File: src/rtl/jk_seq_pkg.sv
// Shared types and sizing helpers for the JK flip-flop command sequencer.
// The command struct is declared at the widest supported size. Each
// instance stores only jk_cmd_bits(WIDTH, CNT_W) bits per FIFO entry.
package jk_seq_pkg;

   localparam int JK_MASK_MAX = 64;
   localparam int JK_CNT_MAX  = 32;

   typedef enum logic [1:0] {
      HOLD   = 2'b00,
      SET    = 2'b01,
      CLEAR  = 2'b10,
      TOGGLE = 2'b11
   } jk_op_e;

   typedef enum logic {
      IDLE = 1'b0,
      EXEC = 1'b1
   } jk_state_e;

   typedef struct packed {
      jk_op_e                 op;
      logic [JK_MASK_MAX-1:0] mask;
      logic [JK_CNT_MAX-1:0]  count;
   } jk_cmd_t;

   // Packed width of one stored command: op, then mask, then count
   function automatic int jk_cmd_bits(input int width, input int cnt_w);
      return $bits(jk_op_e) + width + cnt_w;
   endfunction

   function automatic int jk_ptr_bits(input int depth);
      return (depth > 1) ? $clog2(depth) : 1;
   endfunction

endpackage

File: src/rtl/jk_sequencer_fifo.sv
// Command FIFO for the JK sequencer. DEPTH must be a power of two so the
// pointers wrap naturally. A push is refused whenever the FIFO is full,
// even if a pop happens in the same cycle.
module jk_cmd_fifo
   import jk_seq_pkg::*;
#(
   parameter int DATA_W = 14,
   parameter int DEPTH  = 4
) (
   input  logic              CLK,
   input  logic              RST,
   input  logic              push,
   input  logic              pop,
   input  logic [DATA_W-1:0] din,
   output logic [DATA_W-1:0] dout,
   output logic              full,
   output logic              empty,
   output logic              empty_nxt
);

   localparam int AW = jk_ptr_bits(DEPTH);
   localparam int CW = AW + 1;
   localparam logic [CW-1:0] FULL_CNT = CW'(DEPTH);

   logic [DATA_W-1:0] mem_q [DEPTH];
   logic [AW-1:0]     wr_ptr_q, wr_ptr_d;
   logic [AW-1:0]     rd_ptr_q, rd_ptr_d;
   logic [CW-1:0]     cnt_q, cnt_d;
   logic              push_ok, pop_ok;

   assign full  = (cnt_q == FULL_CNT);
   assign empty = (cnt_q == '0);
   assign dout  = mem_q[rd_ptr_q];

   // Pointer and occupancy update for accepted pushes and pops
   always_comb begin
      push_ok   = push & ~full;
      pop_ok    = pop & ~empty;
      wr_ptr_d  = wr_ptr_q + AW'(push_ok);
      rd_ptr_d  = rd_ptr_q + AW'(pop_ok);
      cnt_d     = cnt_q + CW'(push_ok) - CW'(pop_ok);
      empty_nxt = (cnt_d == '0);
   end

   // Control registers; reset empties the FIFO
   always_ff @(posedge CLK) begin
      if (RST) begin
         wr_ptr_q <= '0;
         rd_ptr_q <= '0;
         cnt_q    <= '0;
      end else begin
         wr_ptr_q <= wr_ptr_d;
         rd_ptr_q <= rd_ptr_d;
         cnt_q    <= cnt_d;
      end
   end

   // Storage write; contents need no reset because the pointers gate them
   always_ff @(posedge CLK) begin
      if (push_ok) begin
         mem_q[wr_ptr_q] <= din;
      end
   end

endmodule

File: src/rtl/jk_sequencer.sv
// Command-driven J/K driver for a bank of WIDTH JK flip-flops.
// Optional macro JKSEQ_SHADOW_EN adds a shadow model of the bank's Q
// outputs (q_shadow) and a registered compare against q_in.
//
// state | meaning
// IDLE  | nothing executing; J=K=0; pops the FIFO head when one is present
// EXEC  | driving the current command; cnt_q holds the remaining cycles - 1
module jk_sequencer
   import jk_seq_pkg::*;
#(
   parameter int WIDTH = 4,
   parameter int DEPTH = 4,
   parameter int CNT_W = 8
) (
   input  logic             CLK,
   input  logic             RST,
   input  logic             cmd_valid,
   output logic             cmd_ready,
   input  logic [1:0]       cmd_op,
   input  logic [WIDTH-1:0] cmd_mask,
   input  logic [CNT_W-1:0] cmd_count,
   output logic [WIDTH-1:0] J,
   output logic [WIDTH-1:0] K,
   output logic             busy,
   output logic             done
`ifdef JKSEQ_SHADOW_EN
   ,
   input  logic [WIDTH-1:0] q_in,
   output logic [WIDTH-1:0] q_shadow,
   output logic             shadow_mismatch
`endif
);

   localparam int CMD_W = jk_cmd_bits(WIDTH, CNT_W);

   jk_state_e        state_q, state_d;
   logic [CNT_W-1:0] cnt_q, cnt_d;
   logic [WIDTH-1:0] j_q, j_d, k_q, k_d;
   logic             done_q, done_d;
   logic             busy_q, busy_d;

   logic             fifo_pop, fifo_full, fifo_empty, fifo_empty_nxt;
   logic [CMD_W-1:0] fifo_dout;
   jk_cmd_t          head;
   logic [WIDTH-1:0] head_mask;
   logic [CNT_W-1:0] head_count;

   jk_cmd_fifo #(
      .DATA_W (CMD_W),
      .DEPTH  (DEPTH)
   ) u_fifo (
      .CLK       (CLK),
      .RST       (RST),
      .push      (cmd_valid),
      .pop       (fifo_pop),
      .din       ({cmd_op, cmd_mask, cmd_count}),
      .dout      (fifo_dout),
      .full      (fifo_full),
      .empty     (fifo_empty),
      .empty_nxt (fifo_empty_nxt)
   );

   // Unpack the FIFO head into the command struct
   always_comb begin
      head.op    = jk_op_e'(fifo_dout[CMD_W-1 -: 2]);
      head.mask  = JK_MASK_MAX'(fifo_dout[CNT_W +: WIDTH]);
      head.count = JK_CNT_MAX'(fifo_dout[CNT_W-1:0]);
      head_mask  = head.mask[WIDTH-1:0];
      head_count = head.count[CNT_W-1:0];
   end

   // Next state, run counter and J/K drive; a pop loads the next command
   // directly so back-to-back commands leave no gap
   always_comb begin
      state_d  = state_q;
      cnt_d    = cnt_q;
      j_d      = j_q;
      k_d      = k_q;
      done_d   = 1'b0;
      fifo_pop = 1'b0;
      case (state_q)
         IDLE: fifo_pop = ~fifo_empty;
         EXEC: begin
            if (cnt_q != '0) begin
               cnt_d  = cnt_q - CNT_W'(1);
               done_d = (cnt_q == CNT_W'(1));
            end else if (!fifo_empty) begin
               fifo_pop = 1'b1;
            end else begin
               state_d = IDLE;
               j_d     = '0;
               k_d     = '0;
            end
         end
         default: begin
            state_d = IDLE;
            j_d     = '0;
            k_d     = '0;
         end
      endcase
      if (fifo_pop) begin
         state_d = EXEC;
         cnt_d   = '0;
         case (head.op)
            SET: begin
               j_d = head_mask;
               k_d = '0;
            end
            CLEAR: begin
               j_d = '0;
               k_d = head_mask;
            end
            TOGGLE: begin
               j_d   = head_mask;
               k_d   = head_mask;
               cnt_d = head_count;
            end
            default: begin
               j_d   = '0;
               k_d   = '0;
               cnt_d = head_count;
            end
         endcase
         done_d = (cnt_d == '0);
      end
   end

   // Busy looks at post-edge state so it drops right after the last done
   assign busy_d = (state_d != IDLE) || !fifo_empty_nxt;

   // Sequencer registers
   always_ff @(posedge CLK) begin
      if (RST) begin
         state_q <= IDLE;
         cnt_q   <= '0;
         j_q     <= '0;
         k_q     <= '0;
         done_q  <= 1'b0;
         busy_q  <= 1'b0;
      end else begin
         state_q <= state_d;
         cnt_q   <= cnt_d;
         j_q     <= j_d;
         k_q     <= k_d;
         done_q  <= done_d;
         busy_q  <= busy_d;
      end
   end

   assign cmd_ready = ~fifo_full;
   assign J         = j_q;
   assign K         = k_q;
   assign done      = done_q;
   assign busy      = busy_q;

`ifdef JKSEQ_SHADOW_EN
   logic [WIDTH-1:0] q_shadow_q, q_shadow_d;
   logic             mismatch_q, mismatch_d;

   // Shadow Q follows the JK rule using the J/K currently being driven
   always_comb begin
      q_shadow_d = (j_q & ~q_shadow_q) | (~k_q & q_shadow_q);
      mismatch_d = (q_in != q_shadow_q);
   end

   // Shadow registers
   always_ff @(posedge CLK) begin
      if (RST) begin
         q_shadow_q <= '0;
         mismatch_q <= 1'b0;
      end else begin
         q_shadow_q <= q_shadow_d;
         mismatch_q <= mismatch_d;
      end
   end

   assign q_shadow        = q_shadow_q;
   assign shadow_mismatch = mismatch_q;
`endif

endmodule

File: config.mk
export PLATFORM = ihp-sg13g2
export DESIGN_NAME = jk_sequencer
export DESIGN_NICKNAME = d
export VERILOG_FILES = /design/src/rtl/jk_seq_pkg.sv /design/src/rtl/jk_sequencer_fifo.sv /design/src/rtl/jk_sequencer.sv
export SDC_FILE = /design/constraint.sdc
export NUM_CORES = 1
export LEC_CHECK = 0
export BUFFER_PORTS_ARGS = -buffer_cell sg13g2_buf_2
export CAP_MARGIN = 10
export CORE_MARGIN = 20
export CORE_UTILIZATION = 32
export CTS_CLUSTER_SIZE = 7
export DETAILED_ROUTE_END_ITERATION = 16
export GPL_TIMING_DRIVEN = 0
export HOLD_SLACK_MARGIN = 0.15
export PLACE_DENSITY = 0.46
export SYNTH_ARGS = -nofsm -noshare
export SYNTH_HDL_FRONTEND = slang
export SYNTH_SLANG_ARGS = --single-unit
File: constraint.sdc
create_clock -name CLK -period 1.48 [get_ports CLK]
set_input_delay 0.074 -clock CLK [delete_from_list [all_inputs] [get_ports CLK]]
set_output_delay 0.074 -clock CLK [all_outputs]
set_load 0.01 [all_outputs]
After elaboration in Yosys (flattened, before gate mapping)

Memory sizes are Yosys's and may differ from the RTL's. A register that Yosys moved wholly into a read port is not among the register bits.
Cells that the tools add are included.
W data, S select, Z words.

Flip-flop bits (word level): 26
RAM bits: 56
Output and inout bits: 11
Word-level logic and storage cells: 64
Memories kept: 1

Add/sub/neg operators: 5
Eq/ne operators: 6
Mux-type cells: 24
Bitwise gates (word level): 5
Reduce and logical (&&, ||, !) cells: 14

Memories:

| memory       | depth | width | rd ports | clocked after memory_dff | write ports | line                    | RTL |
|---|---|---|---|---|---|---|---|
| u_fifo.mem_q | 4     | 14    | 1        | 1                        | 1           | jk_sequencer_fifo.sv:25 | `logic [DATA_W-1:0] mem_q [DEPTH];` |

Operators by type and width:

| kind                  | number |
|---|---|
| $mux W8               | 5 |
| $mux W4               | 7 |
| $mux W1               | 10 |
| $eq A8 B1 Y1 const B  | 1 |
| $logic_not A8 Y1      | 1 |
| $reduce_bool A8 Y1    | 1 |
| $sub A8 B1 Y8 const B | 1 |
| $logic_not A3 Y1      | 2 |
| $reduce_bool A2 Y1    | 3 |
| $reduce_or A2 Y1      | 3 |
| $add A2 B1 Y2         | 2 |
| $eq A2 B2 Y1 const B  | 2 |
| $add A3 B1 Y3         | 1 |
| $eq A3 B3 Y1 const B  | 1 |
| $not A1 Y1            | 3 |
| $reduce_and A3 Y1     | 1 |
| $sub A3 B1 Y3         | 1 |
| $and A1 B1 Y1         | 2 |
| $eq A2 B1 Y1 const B  | 1 |
| $mux W2               | 1 |
| $ne A2 B1 Y1 const B  | 1 |
| $pmux W1 S2           | 1 |
| $reduce_and A2 Y1     | 1 |
| $logic_not A1 Y1      | 1 |
| $logic_or A1 B1 Y1    | 1 |

Depth between registers and ports, before layout

Gate-level depths: netlist (run 1).

Depth after elaboration: 9
Depth in mapped cells: 7
Depth with buffers taken out: 5

By module

From an unflattened synthesis (run 1), not the netlist that was laid out.

Cells, all modules: 316
Area total of the unflattened synthesis: 7397.1 µm²

By module, submodules not included:

| module       | times used | cells an instance | area each (µm²) | seq. area each (µm²) |
|---|---|---|---|---|
| jk_cmd_fifo  | 1          | 191               | 5330.7          | 3086.3 |
| jk_sequencer | 1          | 125               | 2066.5          | 930.8 |

Worst setup path before layout (run 1)

Ideal clock, no wire load.

Path kind: register to register
From: register u_fifo.cnt_q[2]
To: memory u_fifo.mem_q[0][10]
Setup time: 0.122 ns
Arrival: 1.011 ns
Required time: 1.358 ns
Path slack: 0.348 ns
Stages on the path, launching flop included: 7
Clock period less this slack: 1.132 ns
Cell sequence: dfrbpq_1 -> nor2b_1 -> nand2_1 -> nand2_1 -> nor3_2 -> buf_8 -> mux2_1

Word-level cells in the longest chain between the ends: 5

RTL lines:

| item                          | line                    | RTL |
|---|---|---|
| start: declaration            | jk_sequencer_fifo.sv:28 | `logic [CW-1:0] cnt_q, cnt_d;` |
| start signal: assignment      | jk_sequencer_fifo.sv:54 | `cnt_q <= cnt_d;` |
| $eq A3 B3 Y1                  | jk_sequencer_fifo.sv:31 | `assign full = (cnt_q == FULL_CNT);` |
| $not A1 Y1                    | n/a                     |  |
| net cmd_ready                 | jk_sequencer.sv:18      | `output logic cmd_ready,` |
| $and A1 B1 Y1                 | jk_sequencer_fifo.sv:37 | `push_ok = push & ~full;` |
| $mux W1                       | jk_sequencer_fifo.sv:60 | `if (push_ok) begin` |
| $mux W1 (not written as such) | jk_sequencer_fifo.sv:61 | `mem_q[wr_ptr_q] <= din;` |
| end: declaration              | jk_sequencer_fifo.sv:25 |  |

The timed path passes the listed nets, and every way through them passes these cells.

Worst setup path in the final report (run 1)

From: register cnt_q[0]
To: register cnt_q[4]

Word-level cells in the longest chain between the ends: 5

RTL lines:

| item                                                                  | line                | RTL |
|---|---|---|
| start: declaration                                                    | jk_sequencer.sv:37  | `logic [CNT_W-1:0] cnt_q, cnt_d;` |
| start signal: assignment                                              | jk_sequencer.sv:142 | `cnt_q <= cnt_d;` |
| parallel branches: the longest is 5 deep, another holds $sub A8 B1 Y8 | n/a                 |  |

Several ways; the timed one is not identified. The select of a mux whose other input is x is not followed.
A chain may end at the register's enable or synchronous reset.

==> results of run 1 <==
layout by cell type, fill, tap and decap left out, types with 3 or more instances in the layout:
master,n
mux4_1,14
nor2_1,22
tiehi,82
buf_8,8
a21oi_1,11
buf_2,35
nand3_1,3
a221oi_1,8
xnor2_1,3
inv_1,21
buf_4,5
nor3_2,4
buf_16,16
o21ai_1,10
nor3_1,5
dfrbpq_1,82
dlygate4sd3_1,16
nor4_2,4
a22oi_1,10
mux2_1,56
nor4_1,4
buf_1,13
nand2_1,7
where the power goes:
group          total (mW)  switching (mW)  internal [mW]
Clock                2.39           0.744           1.65
Combinational        1.13           0.472          0.656
Sequential           4.00           0.218           3.78
Total                7.51            1.43           6.08
final timing paths:
kind                        endpoint               start  slack [ns]  depth (start not counted)
hold reg to reg   u_fifo.mem_q[3][4]  u_fifo.mem_q[3][4]        0.32                          1
setup reg to reg            cnt_q[4]            cnt_q[0]        0.11                          9
setup / recovery            cnt_q[4]            cnt_q[0]        0.11                          9
hold / removal              cnt_q[6]                 RST        0.27                          3
flip-flops by register name, summed over array words and instances (netlist names):
name / count
J: 4
u_fifo.wr_ptr_q: 2
u_fifo.rd_ptr_q: 2
state_q: 1
cnt_q: 8
busy: 1
u_fifo.cnt_q: 3
u_fifo.mem_q: 56
K: 4
done: 1
metrics by stage:
stage	power [mW]	utilization	worst slack, ns	std cells	setup TNS [ns]
3_3_place_gp	5.08	0.370	0.0211	397	0
5_1_grt	7.82	0.431	0.00806	462	0
3_5_place_dp	5.11	0.374	-0.272	410	-6.21
4_1_cts	7.57	0.428	0.00438	460	0
2_1_floorplan	4.79	-	0.348	371	0
6_report	7.51	0.431	0.109	462	0
synth_stat cells:
cell type  number
nor4_2          2
or2_2           1
nor2_2          1
buf_1           4
nor2b_1         2
o21ai_1        10
xnor2_1         3
nand2b_1        2
and3_1          1
buf_8           6
or4_2           1
a21oi_2         1
or2_1           2
or4_1           2
nand3_1         3
nand2_1         8
nor2_1         22
and2_1          1
inv_1           7
mux4_1         14
nor3_1          5
and3_2          1
nor4_1          6
nand3b_1        1
mux2_1         56
a21oi_1        12
or3_1           2
nor3_2          4
buf_4           2
a221oi_1        8
xor2_1          2
a22oi_1        10
tiehi           1
dfrbpq_1       82
buf_2           4
nand2_2         1
area by class of cell:
type	count	area (µm²)	share of cell area
plain buffers	16	236	0.0258
tie cells	82	595	0.0650
inverters	7	38.1	0.00416
multi-input cells	184	2770	0.302
repair buffers	60	675	0.0738
clock buffers	17	749	0.0819
clock inverters	14	76.2	0.00833
flip-flops and latches	82	4020	0.439
per-layer routing:
metal | track usage | vias to the layer above
Metal1 | - | 1409
Metal2 | 0.125 | 1156
Metal3 | 0.0845 | 34
Metal4 | 0 | 0
Metal5 | 0 | -
cell families (layout without fill, tap and decap cells):
logic type             count (synthesis)  count (layout)  synth area share
flip-flops                            82              82             0.572
multiplexers                          70              70             0.220
AND/OR/NAND/NOR                       68              68            0.0953
AO/OA/AOI/OAI                         41              41            0.0624
buffers and inverters                 23             114            0.0390
XOR/XNOR                               5               5            0.0103
other                                  1              82           0.00103
worst reg2reg max path, stage by stage, from the launching register on:
cell and delay [ns]:
dfrbpq_1 0.18, buf_8 0.07, buf_2 0.11, nor4_2 0.19, a21oi_2 0.11, buf_1 0.18
nor3_2 0.11, buf_2 0.14, a221oi_1 0.09, nor2_1 0.07
repair_timing:
action,CTS,global route
gates cloned,0,0
pin swaps,3,4
gates resized for setup,10,8
endpoints found under the setup margin,46,47
hold buffers,16,0
hold endpoints to repair,61,0
setup buffers,3,2
==> metrics.md, run 1 <==
| Metric | Value |
|---|---|
| Vias in the first global route | `2,829` |
| Die W | `188 µm` |
| # setup viols final | `0` |
| Peak VDD IR | `5.99 mV` |
| Post-DR wirelength/cell | `27.9 µm` |
| Starting density of the core | `0.331` |
| CP max FO | `8` |
| First-pass GRT wire length | `19,800 µm` |
| Global route total overflow | `0` |
| Antenna Violating Nets Remaining | `0` |
| Count of cell types in the netlist | `36` |
| Slew @ Worst Pin | `0.307 ns` |
| Slew headroom | `0.878` |
| Cell Area, Placed | `7950 µm²` |
| Antenna fix cells | `0` |
| Via count of the routed design | `2,599` |
| CTS Buf Count | `17` |
| Initial antenna violation count | `0` |
| Metal2 WL | `6570 µm` |
| Reg clk slew, reported paths | `0.03 ns` |
| Slowest cell on the critical path | `nor4_2` |
| Leak pwr | `824 nW` |
| Yosys reg bits | `82` |
| Area leader, netlist | `dfrbpq_1` |
| Synth Instances | `290` |
| Top cells by area, synth | `dfrbpq_1 (57%), mux2_1 (14%), mux4_1 (7.6%)` |
| Post-Layout Inst Area | `9150 µm²` |
| Fin crit share | `0.926` |
| Highest routed layer | `Metal4` |
| Failing checks | `fanout limit` |
| GRT Util Overall | `0.0513` |
| Worst setup EP type | `flip-flop` |
| Clk sink count | `82` |
| Status | `complete, but fails checks` |
| FILL cells | `1,225` |
| Hold Fails Final Rpt | `0` |
| Remaining DRCs | `0` |
| Worst path buffer plus inverter count | `4` |
| Syn. warnings | `1` |
| Clock root cell | `buf_8` |
| Metal4 Routed Length | `370 µm` |
| Hold_ws | `0.273 ns` |
| Clock Skew | `0.0111 ns` |
| CP cell instances | `buf_8 -> buf_2 -> nor4_2 -> a21oi_2 -> buf_1 -> nor3_2 -> buf_2 -> a221oi_1 -> nor2_1` |
| Top Family by Delay on Critical Path | `buffers and inverters` |
| Iter 0 DRT Violations | `120` |
| Max-capacitance violation count | `0` |
| Via/cell ratio | `5.63` |
| Share of layout cells above drive strength 1 | `0.175` |
| Rows | `38` |
| GPL Wtd Cong | `0.497` |
| Max-fanout violation count | `1` |
| Height of the die | `188 µm` |
| Max Clk Rate | `0.730 GHz` |
| Port bufs | `26` |
| CP Class | `flip-flop to flip-flop` |
| Largest net degree at the start of global routing | `17` |
| Clock Latency Late Sink | `0.30 ns` |
| Sequential area share after synthesis | `0.572` |
| Die Area | `35,400 µm²` |
| RSZ-0062 raised after global routing | `no` |
| WP data required | `1.66 ns` |
| Crit path top cell by count | `buf_2` |
| Post-Syn Area | `7030 µm²` |
| DP HPWL | `9410 µm` |
| Synth-to-Final Area Change | `30.2%` |
| Nets@finish | `467` |
| PD cells | `821 nW/µm²` |
| Drt pass-1 iters | `4` |
| TritonCTS clock tree | `done` |
| CTS max path bufs | `2` |
| H-tree levels | `4` |
| Fin crit period | `1.37 ns` |
| Critical Path Source Type | `flip-flop` |
| Share of the synthesized area in the top cell type | `0.572` |
| WL final | `12,900 µm` |
| HP Class | `input pin to flip-flop` |
| Routed Metal3 length | `5930 µm` |
| N_taps | `0` |
| Pins Over Slew Limit | `0` |
| CP peak stage delay | `0.19 ns` |
| Arr. time, crit path | `1.55 ns` |
| I/O Pins | `28` |
| Syn_area_per_cell | `24.2 µm²` |
| CORE AREA | `21,200 µm²` |
Power figures use the tool's default switching activity.
==> run 2: changes to the inputs <==
--- a/config.mk
+++ b/config.mk
@@ -14,6 +14,7 @@
 export GPL_TIMING_DRIVEN = 0
 export HOLD_SLACK_MARGIN = 0.15
-export PLACE_DENSITY = 0.46
+export PLACE_DENSITY = 0.45
 export SYNTH_ARGS = -nofsm -noshare
 export SYNTH_HDL_FRONTEND = slang
+export SYNTH_HIERARCHICAL = 1
 export SYNTH_SLANG_ARGS = --single-unit
==> constraint.sdc (replaced) <==
create_clock -name CLK -period 1.48 [get_ports CLK]
set_input_delay 0.148 -clock CLK [delete_from_list [all_inputs] [get_ports CLK]]
set_output_delay 0.148 -clock CLK [all_outputs]
set_load 0.01 [all_outputs]
==> run 2 against run 1 <==
  * The run still ends with fanout limit unresolved
  * First-iteration DRC count decreased by 20%
  * Highest routed layer is now Metal5
  * Design area increased by 8.5%
  * Clock-buffer cell count unchanged
==> metrics.md, run 2 <==
| Metric | Value |
|---|---|
| Die Area | `36,900 µm² (+4.1%)` |
| Clock Latency Late Sink | `0.30 ns (about the same)` |
| Hold_ws | `0.162 ns (-0.111 ns)` |
| Peak VDD IR | `4.98 mV (-17%)` |
| Via count of the routed design | `2,862 (+10%)` |
| Syn. warnings | `4 (+3)` |
| # placed instances | `440 (+7.3%)` |
| Failing checks | `fanout limit` |
| Hold Fails Final Rpt | `0 (unchanged)` |
| Share of layout cells above drive strength 1 | `0.220 (+0.0449)` |
| Post-Layout Inst Area | `9930 µm² (+8.5%)` |
| Vias in the first global route | `3,082 (+8.9%)` |
| Worst setup EP type | `flip-flop` |
| Nets@finish | `518 (+11%)` |
| Clk sink count | `82 (unchanged)` |
| Commonest cells in the synthesized netlist | `dfrbpq_1 (82), mux2_1 (49), nor2_1 (17)` |
| Area leader, netlist | `dfrbpq_1` |
| FF/Latch Area | `4030 µm² (+0.41%)` |
| Top cells by area, synth | `dfrbpq_1 (54%), mux2_1 (12%), mux4_1 (7.2%)` |
| Port bufs | `26 (unchanged)` |
| Area of the multi-input gates | `3080 µm² (+12%)` |
| Slew @ Worst Pin | `0.270 ns (-0.0364 ns)` |
| Critical Path Source Type | `flip-flop` |
| Max-capacitance violation count | `0 (unchanged)` |
| Main combinational cell family by area after synthesis | `multiplexers` |
| # setup viols final | `0 (unchanged)` |
| H-tree levels | `4 (unchanged)` |
| Max Clk Rate | `0.712 GHz (-2.4%)` |
| Final worst slack | `0.0756 ns (-0.0336 ns)` |
| I/O Pins | `28 (unchanged)` |
| Most frequent cells in the layout | `tiehi (82), dfrbpq_1 (73), mux2_1 (49), buf_2 (33), buf_1 (32)` |
| Drt pass-1 iters | `4 (unchanged)` |
| Max-fanout violation count | `1 (unchanged)` |
| R2r setup slk | `0.08 ns (-0.03 ns)` |
| Count of cell types in the netlist | `39 (+8.3%)` |
| N_taps | `0 (unchanged)` |
| CP Class | `flip-flop to flip-flop` |
| CTS Buf Count | `17 (unchanged)` |
| Rows | `39 (+2.6%)` |
| WP data required | `1.64 ns (-0.02 ns)` |
| Post-Syn Area | `7400 µm² (+5.2%)` |
| Cell Area, Placed | `8350 µm² (+5.1%)` |
| Xor and xnor area share after synthesis | `0.0118 (+0.00145)` |
| Fin crit share | `0.949 (+0.0227)` |
| DP HPWL | `9770 µm (+3.9%)` |
| PD cells | `767 nW/µm² (-6.5%)` |
| CP max FO | `8 (unchanged)` |
| Global route total overflow | `0 (unchanged)` |
| Most common cell in the netlist | `dfrbpq_1` |
| Final non-filler cell total | `513 (+11%)` |
| Die W | `192 µm (+2.0%)` |
| Share of the synthesized area in the top cell type | `0.543 (-0.0285)` |
| Arr. time, crit path | `1.56 ns (about the same)` |
| Via/cell ratio | `5.58 (-0.83%)` |
| Slew headroom | `0.892 (+0.0145)` |
| Iter 0 DRT Violations | `96 (-20%)` |
| Mux share of post-synthesis cell area | `0.214 (-0.00657)` |
| Fin crit period | `1.40 ns (+0.0336 ns)` |
| Antenna Violating Nets Remaining | `0 (unchanged)` |
| Clock root cell | `buf_8` |
| Clock Skew | `0.00320 ns (-0.00793 ns)` |
| Syn_area_per_cell | `23.4 µm² (-3.4%)` |
| Top FF cell, synth | `dfrbpq_1` |
| Leak pwr | `853 nW (+3.5%)` |
| Antenna fix cells | `0 (unchanged)` |
| Pins Over Slew Limit | `0 (unchanged)` |
| Remaining DRCs | `0 (unchanged)` |
| Reg clk slew, reported paths | `0.03 ns (about the same)` |
| Sequential area share after synthesis | `0.543 (-0.0285)` |
| Number of flip-flops in the largest register | `56 (unchanged)` |
| Dpl ws | `-0.725 ns (-0.453 ns)` |
| HP Class | `input pin to flip-flop` |
| GRT Util Overall | `0.0528 (+0.00145)` |
| TritonCTS clock tree | `done` |
| FILL cells | `1,304 (+6.4%)` |
| Status | `complete, but fails checks` |
| Synth Instances | `316 (+9.0%)` |
| Most common cell after layout, fill and taps aside | `tiehi` |
| First-pass GRT wire length | `20,900 µm (+5.7%)` |
| Initial antenna violation count | `0 (unchanged)` |
| Post-DR wirelength/cell | `26.7 µm (-4.3%)` |
| Largest net degree at the start of global routing | `17 (unchanged)` |
| Top reg by flops | `u_fifo/mem_q` |
| GPL Wtd Cong | `0.470 (-5.6%)` |
| Largest registers | `u_fifo/mem_q x56, cnt_q x8` |
| WL final | `13,700 µm (+6.2%)` |
| Height of the die | `192 µm (+2.0%)` |
| CORE AREA | `22,400 µm² (+5.3%)` |
| Yosys reg bits | `82 (unchanged)` |
| Simple-gate portion of the synthesized area | `0.123 (+0.0281)` |
| Compound-Gate Fraction of Synth Area | `0.0630 (+0.000595)` |
| Starting density of the core | `0.331 (about the same)` |
| RSZ-0062 raised after global routing | `yes` |
| CTS max path bufs | `2 (unchanged)` |
| Synth-to-Final Area Change | `34.2%` |
run 2: cell count changes after synthesis, sizes merged, moves of 4 or more:
| cell | previous run | this run |
|---|---|---|
| nor2 | 23 | 18 |
| nand4 | 0 | 6 |
| nor4 | 8 | 14 |
| a22oi | 10 | 5 |
| a221oi | 8 | 1 |
| a21o | 0 | 13 |
| and2 | 1 | 5 |
| a21oi | 13 | 17 |
| nor2b | 2 | 7 |
run 2: path summary, 6_finish.rpt:
path / from / to / depth (start not counted)
min: cmd_valid / u_fifo/cnt_q[1] / 4
max reg2reg: u_fifo/cnt_q[1] / u_fifo/cnt_q[2] / 13
min reg2reg: K[3] / K[3] / 1
max: u_fifo/cnt_q[1] / u_fifo/cnt_q[2] / 13
run 2: metal layers:
metal / GRT usage / vias to the layer above / routed length (µm)
Metal2: 0.132 / 1272 / 7430
Metal3: 0.0844 / 39 / 6010
Metal5: 0 / - / 10
Metal4: 0 / 4 / 226
Metal1: - / 1547 / -
run 2: where the power goes:
group          internal (mW)  total [mW]  switching (mW)
sequential              3.76        3.96           0.202
combinational          0.736        1.25           0.518
clock                   1.65        2.40           0.755
total                   6.14        7.62            1.47
run 2: stage by stage:
stage	power, mW	setup TNS (ns)	utilization
floorplan	4.74	0	-
global placement	5.01	-3.79	0.368
detailed placement	5.06	-14.63	0.373
CTS	7.61	0	0.433
global route	7.92	-0.0444	0.444
finish	7.62	0	0.444
run 2: critical path: stages (launching register included):
cell and delay [ns]:
dfrbpq_2 0.19, buf_8 0.08, buf_8 0.08, nor3_2 0.14
buf_8 0.12, buf_8 0.07, buf_8 0.06, nor2_2 0.05
buf_8 0.08, nor2b_2 0.05, and2_1 0.10, buf_2 0.08
nor2_1 0.04, nor4_2 0.13
run 2: cell type report:
type	count	share of cell area
multi-input cells	207	0.311
flip-flops and latches	82	0.406
inverters	6	0.00329
clock buffers	17	0.0755
repair buffers	88	0.102
plain buffers	17	0.0345
tie cells	82	0.0599
clock inverters	14	0.00768
run 2: logic make-up after synthesis:
group / after synthesis
AO/OA/AOI/OAI: 44
XOR/XNOR: 6
buffers and inverters: 25
flip-flops: 82
multiplexers: 71
other: 2
AND/OR/NAND/NOR: 86
run 2: repair_timing:
| action | 4_1_cts | 5_1_grt |
|---|---|---|
| gates resized for setup | 37 | 19 |
| hold buffers | 16 | 0 |
| endpoints found under the hold margin | 58 | 0 |
| setup buffers | 11 | 17 |
| pin swaps | 7 | 13 |
| setup endpoints to repair | 55 | 41 |
==> run 3: changes to the inputs <==
Settings changed: REMOVE_ABC_BUFFERS from default to 1.
==> run 3 against run 2 <==
  * The run still ends with fanout limit unresolved
  * Critical path type unchanged
  * Critical endpoint is now cnt_q[5]
  * Sequential power about the same
  * Sequential share of layout area increased by 2.3 points
  * Clock skew up 0.0049 ns
  * Utilization decreased by 2.5 points
  * Register-to-register slack is essentially flat
  * Critical path depth down 6
  * Highest routed layer is now Metal4
  * Total power shrank 2.2%
  * Routed wire length is 4.6% lower
==> metrics.md, run 3 (synthesized netlist as in run 2, its figures left out) <==
| Metric | Value |
|---|---|
| TritonCTS clock tree | `done` |
| RSZ-0062 raised after global routing | `no` |
| Max-fanout violation count | `1 (unchanged)` |
| WL final | `13,000 µm (-4.6%)` |
| Initial antenna violation count | `0 (unchanged)` |
| Pins Over Slew Limit | `0 (unchanged)` |
| Drt pass-1 iters | `4 (unchanged)` |
| Most frequent cells in the layout | `tiehi (82), dfrbpq_1 (80), mux2_1 (49), buf_2 (38), inv_1 (19)` |
| Share of layout cells above drive strength 1 | `0.190 (-0.0302)` |
| Most common cell after layout, fill and taps aside | `tiehi` |
| Largest net degree at the start of global routing | `17 (unchanged)` |
| Clock root cell | `buf_8` |
| Clk sink count | `82 (unchanged)` |
| Global route total overflow | `0 (unchanged)` |
| Status | `complete, but fails checks` |
| HP Class | `input pin to flip-flop` |
| Largest registers | `u_fifo/mem_q x56, cnt_q x8` |
| Clock Skew | `0.00809 ns (+0.00489 ns)` |
| Iter 0 DRT Violations | `125 (+30%)` |
| Hold_ws | `0.214 ns (+0.0515 ns)` |
| Failing checks | `fanout limit` |
| Number of flip-flops in the largest register | `56 (unchanged)` |
| GRT Util Overall | `0.0515 (-0.00128)` |
| Slew headroom | `0.895 (+0.00293)` |
| Nets@finish | `489 (-5.6%)` |
| Critical Path Source Type | `flip-flop` |
| Fin crit share | `0.941 (-0.00771)` |
| Antenna Violating Nets Remaining | `0 (unchanged)` |
| Reg clk slew, reported paths | `0.03 ns (about the same)` |
| Slew @ Worst Pin | `0.263 ns (-0.00735 ns)` |
| FILL cells | `1,326 (+1.7%)` |
| CORE AREA | `22,400 µm² (unchanged)` |
| Max Clk Rate | `0.718 GHz (+0.82%)` |
| WP data required | `1.66 ns (+0.02 ns)` |
| CTS max path bufs | `2 (unchanged)` |
| Post-DR wirelength/cell | `27.0 µm (+1.2%)` |
| CP max FO | `8 (unchanged)` |
| Worst setup EP type | `flip-flop` |
| Die W | `192 µm (unchanged)` |
| # placed instances | `432 (-1.8%)` |
| CP Class | `flip-flop to flip-flop` |
| N_taps | `0 (unchanged)` |
| Synth-to-Final Area Change | `26.7%` |
| FF/Latch Area | `4020 µm² (-0.31%)` |
| Leak pwr | `874 nW (+2.5%)` |
| CTS Buf Count | `17 (unchanged)` |
| Final non-filler cell total | `484 (-5.7%)` |
| Max-capacitance violation count | `0 (unchanged)` |
| Clock Latency Late Sink | `0.30 ns (about the same)` |
| Via/cell ratio | `5.56 (-0.42%)` |
| Starting density of the core | `0.331 (unchanged)` |
| # setup viols final | `0 (unchanged)` |
| Hold Fails Final Rpt | `0 (unchanged)` |
| Arr. time, crit path | `1.57 ns (about the same)` |
| Via count of the routed design | `2,689 (-6.0%)` |
| H-tree levels | `4 (unchanged)` |
| Peak VDD IR | `22.5 mV (+350%)` |
| Height of the die | `192 µm (unchanged)` |
| Fin crit period | `1.39 ns (-0.0114 ns)` |
| Vias in the first global route | `2,981 (-3.3%)` |
| Port bufs | `27 (+3.8%)` |
| Antenna fix cells | `0 (unchanged)` |
| Final worst slack | `0.0870 ns (+0.0114 ns)` |
| PD cells | `795 nW/µm² (+3.5%)` |
| I/O Pins | `28 (unchanged)` |
| Dpl ws | `-0.306 ns (+0.419 ns)` |
| Rows | `39 (unchanged)` |
| GPL Wtd Cong | `0.475 (+1.1%)` |
| First-pass GRT wire length | `20,500 µm (-1.9%)` |
| Remaining DRCs | `0 (unchanged)` |
| Top reg by flops | `u_fifo/mem_q` |
| Tot Pwr | `7.45 mW (-2.2%)` |
| Area of the multi-input gates | `3070 µm² (-0.41%)` |
| DP HPWL | `9430 µm (-3.5%)` |
| Die Area | `36,900 µm² (unchanged)` |
-- run 3: cell types whose count changed in the layout (fill, tap and decap cells not counted), moves of 5 or more --
cell      previous run  this run
dfrbpq_2             9         2
buf_2               33        38
buf_1               32        17
buf_8               18         4
dfrbpq_1            73        80
-- run 3: critical path, stage by stage (launching register included) --
cell	delay, ns
dfrbpq_1	0.21
buf_4	0.18
mux4_1	0.31
xnor2_1	0.14
buf_2	0.15
and3_1	0.14
a221oi_1	0.07
nor2_1	0.07
-- run 3: where the power goes --
| group | internal (mW) | switching [mW] |
|---|---|---|
| logic | 0.617 | 0.481 |
| clock network | 1.65 | 0.745 |
| registers | 3.76 | 0.202 |
| total | 6.02 | 1.43 |
-- run 3: metrics by stage --
stage	util	instance area (µm²)	TNS, ns
finish	0.419	9380	0
detailed placement	0.364	8140	-5.70
global placement	0.355	7940	-24.90
floorplan	-	7690	-5.78
CTS	0.417	9320	0
global route	0.419	9380	0
-- run 3: worst paths after layout --
kind	start	cells after the start	to	slack, ns
setup / recovery	u_fifo/rd_ptr_q[0]	7	cnt_q[5]	0.09
hold / removal	cmd_valid	5	u_fifo/cnt_q[0]	0.21
setup reg to reg	u_fifo/rd_ptr_q[0]	7	cnt_q[5]	0.09
hold reg to reg	J[1]	1	J[1]	0.31
-- run 3: final cells by class --
cell class,instances,share of cell area
repair buffers,76,0.0883
multi-input cells,207,0.328
clock buffers,17,0.0799
tie cells,82,0.0635
clock inverters,14,0.00813
flip-flops and latches,82,0.429
inverters,6,0.00368
-- run 3: layer usage --
metal   routed length [µm]  vias up  track usage
Metal5                   0        -            0
Metal4                  15        0            0
Metal3                5810       12       0.0850
Metal2                7230     1194        0.125
Metal1                   -     1483            -
-- run 3: repair_timing --
action                     CTS  global route
setup endpoints to repair   33            38
hold buffers                15             0
gates resized for setup     12            13
setup buffers                7             1
hold endpoints to repair    60             0
pin swaps                    1             2
